$ cat src/rtl/bus_pkg.sv
`default_nettype none
// ============================================================================
// Module      : bus_pkg
// Description : Shared types and constants for the CPU-bus memory responder.
// Revision    : 1.0 - initial release
// ============================================================================
package bus_pkg;

    localparam int c_ADDR_W_DEFAULT = 8;
    localparam int c_DATA_W_DEFAULT = 8;

    typedef enum logic [1:0] {
        IDLE = 2'd0,
        WAIT = 2'd1,
        ACK  = 2'd2,
        DONE = 2'd3
    } state_t;

    typedef enum logic [1:0] {
        OP_RD  = 2'd0,
        OP_WR  = 2'd1,
        OP_BAD = 2'd2
    } op_t;

    // Simultaneous read and write strobes are an illegal transfer.
    function automatic op_t decode_op(input logic rd, input logic wr);
        if (rd && wr)
            return OP_BAD;
        else if (wr)
            return OP_WR;
        else
            return OP_RD;
    endfunction

endpackage
`default_nettype wire

$ cat src/rtl/bus_wait_counter.sv
`default_nettype none
// ============================================================================
// Module      : bus_wait_counter
// Description : 4-bit loadable down-counter with a zero flag.
// Revision    : 1.0 - initial release
// ============================================================================
module bus_wait_counter (
    input  logic       clk,
    input  logic       rst_n,
    input  logic       i_load,
    input  logic [3:0] i_load_val,
    input  logic       i_dec,
    output logic       o_zero
);

    logic [3:0] r_count;

    always_ff @(posedge clk or negedge rst_n) begin
        if (!rst_n)
            r_count <= 4'd0;
        else if (i_load)
            r_count <= i_load_val;
        else if (i_dec)
            r_count <= r_count - 4'd1;
    end

    assign o_zero = (r_count == 4'd0);

endmodule
`default_nettype wire

$ cat src/rtl/bus_mem_responder.sv
`default_nettype none
// ============================================================================
// Module      : bus_mem_responder
// Description : CPU-bus target with wait states, ready/err acknowledge and a
//               local register-array memory.
// Revision    : 1.0 - initial release
// ============================================================================
module bus_mem_responder
    import bus_pkg::*;
#(
    parameter int ADDR_W      = c_ADDR_W_DEFAULT,
    parameter int DATA_W      = c_DATA_W_DEFAULT,
    parameter int DEPTH       = 256,
    parameter int WAIT_CYCLES = 1
) (
    input  logic              clk,
    input  logic              rst_n,
    input  logic              ce,
    input  logic              rd,
    input  logic              wr,
    input  logic [ADDR_W-1:0] addr,
    input  logic [DATA_W-1:0] data_wr,
    output logic [DATA_W-1:0] data_rd,
    output logic              ready,
    output logic              err
);

    localparam int         c_IDX_W    = (DEPTH > 1) ? $clog2(DEPTH) : 1;
    localparam logic [3:0] c_WAIT_LD  = (WAIT_CYCLES == 0) ? 4'd0 : 4'(WAIT_CYCLES - 1);
    localparam bit         c_NO_WAIT  = (WAIT_CYCLES == 0);

    state_t              r_state;
    op_t                 r_op;
    logic [ADDR_W-1:0]   r_addr;
    logic [DATA_W-1:0]   r_wdata;
    logic [DATA_W-1:0]   r_data_rd;
    logic                r_ready;
    logic                r_err;
    logic [DATA_W-1:0]   r_mem [DEPTH];

    logic                w_req;
    logic                w_zero;
    logic                w_load;
    logic                w_dec;
    logic                w_go_ack;
    op_t                 w_act_op;
    logic [ADDR_W-1:0]   w_act_addr;
    logic [DATA_W-1:0]   w_act_wdata;
    logic                w_act_bad;
    logic [c_IDX_W-1:0]  w_idx;
    logic                w_mem_we;

    assign w_req  = ce && (rd || wr);
    assign w_load = (r_state == IDLE) && w_req;
    assign w_dec  = (r_state == WAIT) && ce && !w_zero;

    // With no wait states the acknowledge is taken straight from the live
    // request, so the transfer attributes bypass the latches in IDLE.
    assign w_go_ack    = ((r_state == IDLE) && w_req && c_NO_WAIT) ||
                         ((r_state == WAIT) && ce && w_zero);
    assign w_act_op    = (r_state == IDLE) ? decode_op(rd, wr) : r_op;
    assign w_act_addr  = (r_state == IDLE) ? addr : r_addr;
    assign w_act_wdata = (r_state == IDLE) ? data_wr : r_wdata;
    assign w_act_bad   = (w_act_op == OP_BAD) || (32'(w_act_addr) >= DEPTH);
    assign w_idx       = w_act_addr[c_IDX_W-1:0];
    assign w_mem_we    = w_go_ack && (w_act_op == OP_WR) && !w_act_bad;

    bus_wait_counter u_wait_counter (
        .clk        (clk),
        .rst_n      (rst_n),
        .i_load     (w_load),
        .i_load_val (c_WAIT_LD),
        .i_dec      (w_dec),
        .o_zero     (w_zero)
    );

    always_ff @(posedge clk) begin
        if (w_mem_we)
            r_mem[w_idx] <= w_act_wdata;
    end

    always_ff @(posedge clk or negedge rst_n) begin
        if (!rst_n) begin
            r_state   <= IDLE;
            r_op      <= OP_RD;
            r_addr    <= '0;
            r_wdata   <= '0;
            r_data_rd <= '0;
            r_ready   <= 1'b0;
            r_err     <= 1'b0;
        end else begin
            r_ready <= 1'b0;
            r_err   <= 1'b0;
            if (w_go_ack) begin
                r_ready <= 1'b1;
                r_err   <= w_act_bad;
                if (w_act_bad)
                    r_data_rd <= '0;
                else if (w_act_op == OP_RD)
                    r_data_rd <= r_mem[w_idx];
            end
            case (r_state)
                IDLE: begin
                    if (w_req) begin
                        r_op    <= decode_op(rd, wr);
                        r_addr  <= addr;
                        r_wdata <= data_wr;
                        r_state <= c_NO_WAIT ? ACK : WAIT;
                    end
                end
                WAIT: begin
                    if (!ce)
                        r_state <= IDLE;
                    else if (w_zero)
                        r_state <= ACK;
                end
                ACK:     r_state <= DONE;
                // Hold here until ce drops so a held request is serviced once.
                DONE:    if (!ce) r_state <= IDLE;
                default: r_state <= IDLE;
            endcase
        end
    end

    assign data_rd = r_data_rd;
    assign ready   = r_ready;
    assign err     = r_err;

endmodule
`default_nettype wire

$ cat config.mk
export PLATFORM = asap7
export DESIGN_NAME = bus_mem_responder
export DESIGN_NICKNAME = d
export VERILOG_FILES = /design/src/rtl/bus_pkg.sv /design/src/rtl/bus_wait_counter.sv /design/src/rtl/bus_mem_responder.sv
export SDC_FILE = /design/constraint.sdc
export NUM_CORES = 2
export LEC_CHECK = 0
export ABC_CLOCK_PERIOD_IN_PS = 1085
export BUFFER_PORTS_ARGS = -buffer_cell BUFx2_ASAP7_75t_R
export CAP_MARGIN = 20
export CORE_ASPECT_RATIO = 1.4
export CORE_UTILIZATION = 59
export CORNER = TC
export CTS_CLUSTER_DIAMETER = 40
export DETAILED_ROUTE_END_ITERATION = 6
export MAX_ROUTING_LAYER = M5
export PLACE_DENSITY = 0.77
export SLEW_MARGIN = 30
export SYNTH_ARGS = -nofsm -noshare
export SYNTH_HDL_FRONTEND = slang
export SYNTH_SLANG_ARGS = --single-unit
$ cat constraint.sdc
# times in ps, capacitances in fF
create_clock -name clk -period 1085 [get_ports clk]
set_clock_uncertainty 15 [all_clocks]
set_input_delay 162.75 -clock clk [delete_from_list [all_inputs] [get_ports clk]]
set_output_delay 162.75 -clock clk [all_outputs]
set_load 10 [all_outputs]
==> flow_metrics.env <==
export IMPL_status="finished with violations"
export IMPL_failed_checks="slew limit"
export IMPL_fill_cells=10800
export IMPL_synth_top_area_share_pct=43.8
export IMPL_drv_slew=36
export IMPL_whs_path_depth=2
export IMPL_grt_pass1_wl_um=48700
export IMPL_setup_tns_ps=0
export IMPL_start_util_pct=59.3
export IMPL_core_area_um2=2300
export IMPL_row_count=210
export IMPL_yosys_top_cells_count="NAND2x1 (2315), OA21x2 (2055), DFFHQNx1 (2048)"
export IMPL_portBuffers=30
export IMPL_clock_fmax_mhz=1290
export IMPL_htree_levels=3
export IMPL_synthFlopType="DFFHQNx1"
export IMPL_grtUsageTotal_pct=19.9
export IMPL_syn_to_final_growth_pct=2.63
export IMPL_die_width_um=42.6
export IMPL_drc=0
export IMPL_synth_warnings=1
export IMPL_cts_root_buf="BUFx16f"
export IMPL_period_share_pct=71.7
export IMPL_cts_sinks=2082
export IMPL_cts_tree="done"
export IMPL_die_height_um=58.9
export IMPL_antennaDiodeCount=0
export IMPL_viasPerCell=9.37
export IMPL_hp_start="r_mem[167][7]"
export IMPL_crit_arrival_ps=864
export IMPL_clk_pin_slew_ps=19
export IMPL_placed_area_um2=1320
export IMPL_p_leak_nw=1450
export IMPL_grt_max_degree=164
export IMPL_gp_congestion=0.660
export IMPL_whs_endpoint="r_mem[167][7]"
export IMPL_setup_viol=0
export IMPL_min_period_ps=778
export IMPL_power_density_nw_per_um2=6300
export IMPL_clk_latency_ps=118
export IMPL_rsz0062_at_grt="no"
export IMPL_drive_above_1_share_pct=30.9
export IMPL_crit_slowest_cell="AND2x2"
export IMPL_slew_headroom_pct=-7.30
export IMPL_seq_area_frac_synth_pct=44.7
export IMPL_cts_setup_buffers=0
export IMPL_start_kind="flip-flop"
export IMPL_crit_type="flip-flop to flip-flop"
export IMPL_ys_seq_elements=2082
export IMPL_reg2reg_from="r_state[1]"
export IMPL_routed_wl_um=33400
export IMPL_r2r_setup_slack_ps=307
export IMPL_ant_nets=0
export IMPL_hold_buffers=0
export IMPL_timing_max_cap_violations=0
export IMPL_r2r_end="data_rd[5]"
export IMPL_worst_slew_pin_slew_ps=343
export IMPL_synth_most_common_cell="NAND2x1"
export IMPL_path_max_fanout=163
export IMPL_ys_top_cells_by_area="DFFHQNx1 (44%), OA21x2 (15%), NAND2x1 (15%), AO21x1 (6.4%), OAI22x1 (4.2%)"
export IMPL_cts_resized_gates=0
export IMPL_reg2reg_depth=13
export IMPL_clockBufferDepth=3
export IMPL_mappedNetlistArea_um2=1360
export IMPL_ir_worst_vdd_uv=3680
export IMPL_min_path_type="flip-flop to flip-flop"
export IMPL_grt_pass1_vias=81300
export IMPL_finalNetCount=9356
export IMPL_hold_viol=0
export IMPL_max_stage_delay_ps=92
export IMPL_first_iter_violations=2375
export IMPL_cp_end_kind="flip-flop"
export IMPL_worstPathCellList="AND2x2 > OR3x1 > BUFx10 > AND2x2 > BUFx6f > BUFx24 > BUFx24 > OAI22x1 > OR3x1 > AO33x2 > OR4x1 > AO221x1 > AO21x1"
export IMPL_wire_per_inst_um=3.35
export IMPL_firstDrtPassIters=5
export IMPL_ys_types=31
export IMPL_hpwlAfterDp_um=19700
export IMPL_postLayoutCellArea_um2=1400
export IMPL_io_pins=31
export IMPL_crit_required_ps=1171
export IMPL_die_area_um2=2510
export IMPL_async_flop_share_pct=1.63
export IMPL_synth_cells=9986
export IMPL_avgSynthCellArea_um2=0.137
export IMPL_yosys_area_top_type="DFFHQNx1"
export IMPL_vias=93200
export IMPL_finalPower_w=0.00882
export IMPL_overflow=0
export IMPL_cts_buffers=102
[critical path, delay by kind of cell (launching register included)]
kind / cells / cell delay [ps]
AOI/OAI and AO/OA: 4 / 124
buffers and inverters: 4 / 152
and+or+nand+nor: 5 / 286
DFF: 1 / 85
[final cells by class]
type / count / area (µm²) / area share, %
Clock buffer: 154 / 56.2 / 4.02
Clock inverter: 36 / 5.29 / 0.378
Tie cell: 34 / 1.49 / 0.106
Sequential cell: 2082 / 610 / 43.6
Inverter: 41 / 1.79 / 0.128
Tap cell: 526 / 15.3 / 1.10
Timing Repair Buffer: 183 / 34.6 / 2.47
Multi-Input combinational cell: 6891 / 675 / 48.2
[how the worst max path moves through the flow]
stage | startpoint | end | slack, ps
2_1_floorplan | ce | r_mem[128][5] | 575
6_report | r_state[1] | data_rd[5] | 307
3_5_place_dp | r_state[1] | data_rd[5] | 358
5_1_grt | r_state[1] | data_rd[3] | 315
3_3_place_gp | r_state[0] | data_rd[5] | 364
4_1_cts | r_state[1] | data_rd[3] | 347
[per-layer routing]
metal | track usage [%] | share of wire, % | routed length (µm)
M2 | 34.5 | 34 | 11200
M3 | 33.0 | 51 | 17100
M5 | 3.10 | 3.0 | 1000
M7 | - | 0 | 0
M4 | 3.73 | 12 | 4050
M6 | - | 0 | 0
[state kept, by name, summed over array words and instances, names as in the netlist]
name	cells
data_rd	8
err	1
r_addr	8
r_mem	2048
r_op	2
r_state	2
r_wdata	8
ready	1
u_wait_counter.r_count	4
[stage by stage]
step                utilization, %  setup slack [ps]  cells  hold slack (ps)
global route                  60.9               315   9947             49.8
floorplan                        -               575  10000             48.7
detailed placement            57.5               358   9717             49.7
global placement              57.3               364   9694             49.8
CTS                           60.2               347   9907             31.6
finish                        60.9               307   9947             50.2
[kinds of logic (layout without fill, tap and decap cells)]
logic type	after synthesis	after routing	synth area share, %
compound gates	3591	3591	27.5
buf+inv	1012	414	5.79
other cells	1	34	0.00321
simple gates	3299	3299	21.9
flops	2082	2082	44.7
xor+xnor	1	1	0.0118
[cells in the final DEF (no fill, tap or decap), drive strengths merged, types with 16 or more instances in the layout]
| cell | count |
|---|---|
| OR2 | 321 |
| DFFHQN | 2048 |
| OAI22 | 392 |
| TIEHI | 34 |
| AND4 | 17 |
| DFFASRHQN | 34 |
| AND3 | 45 |
| OA33 | 80 |
| NAND2 | 2322 |
| INV | 70 |
| AO33 | 48 |
| OR4 | 16 |
| AND2 | 17 |
| OR3 | 201 |
| AND5 | 322 |
| AO21 | 1000 |
| NOR2 | 38 |
| OA21 | 2055 |
| BUF | 337 |
[power by group]
part           switching, W  leakage, nW  internal (W)
logic               0.00230          911       0.00181
clock network      0.000825         95.5       0.00118
registers          0.000132          439       0.00257
Note: power is estimated with default switching activity, not from simulation.
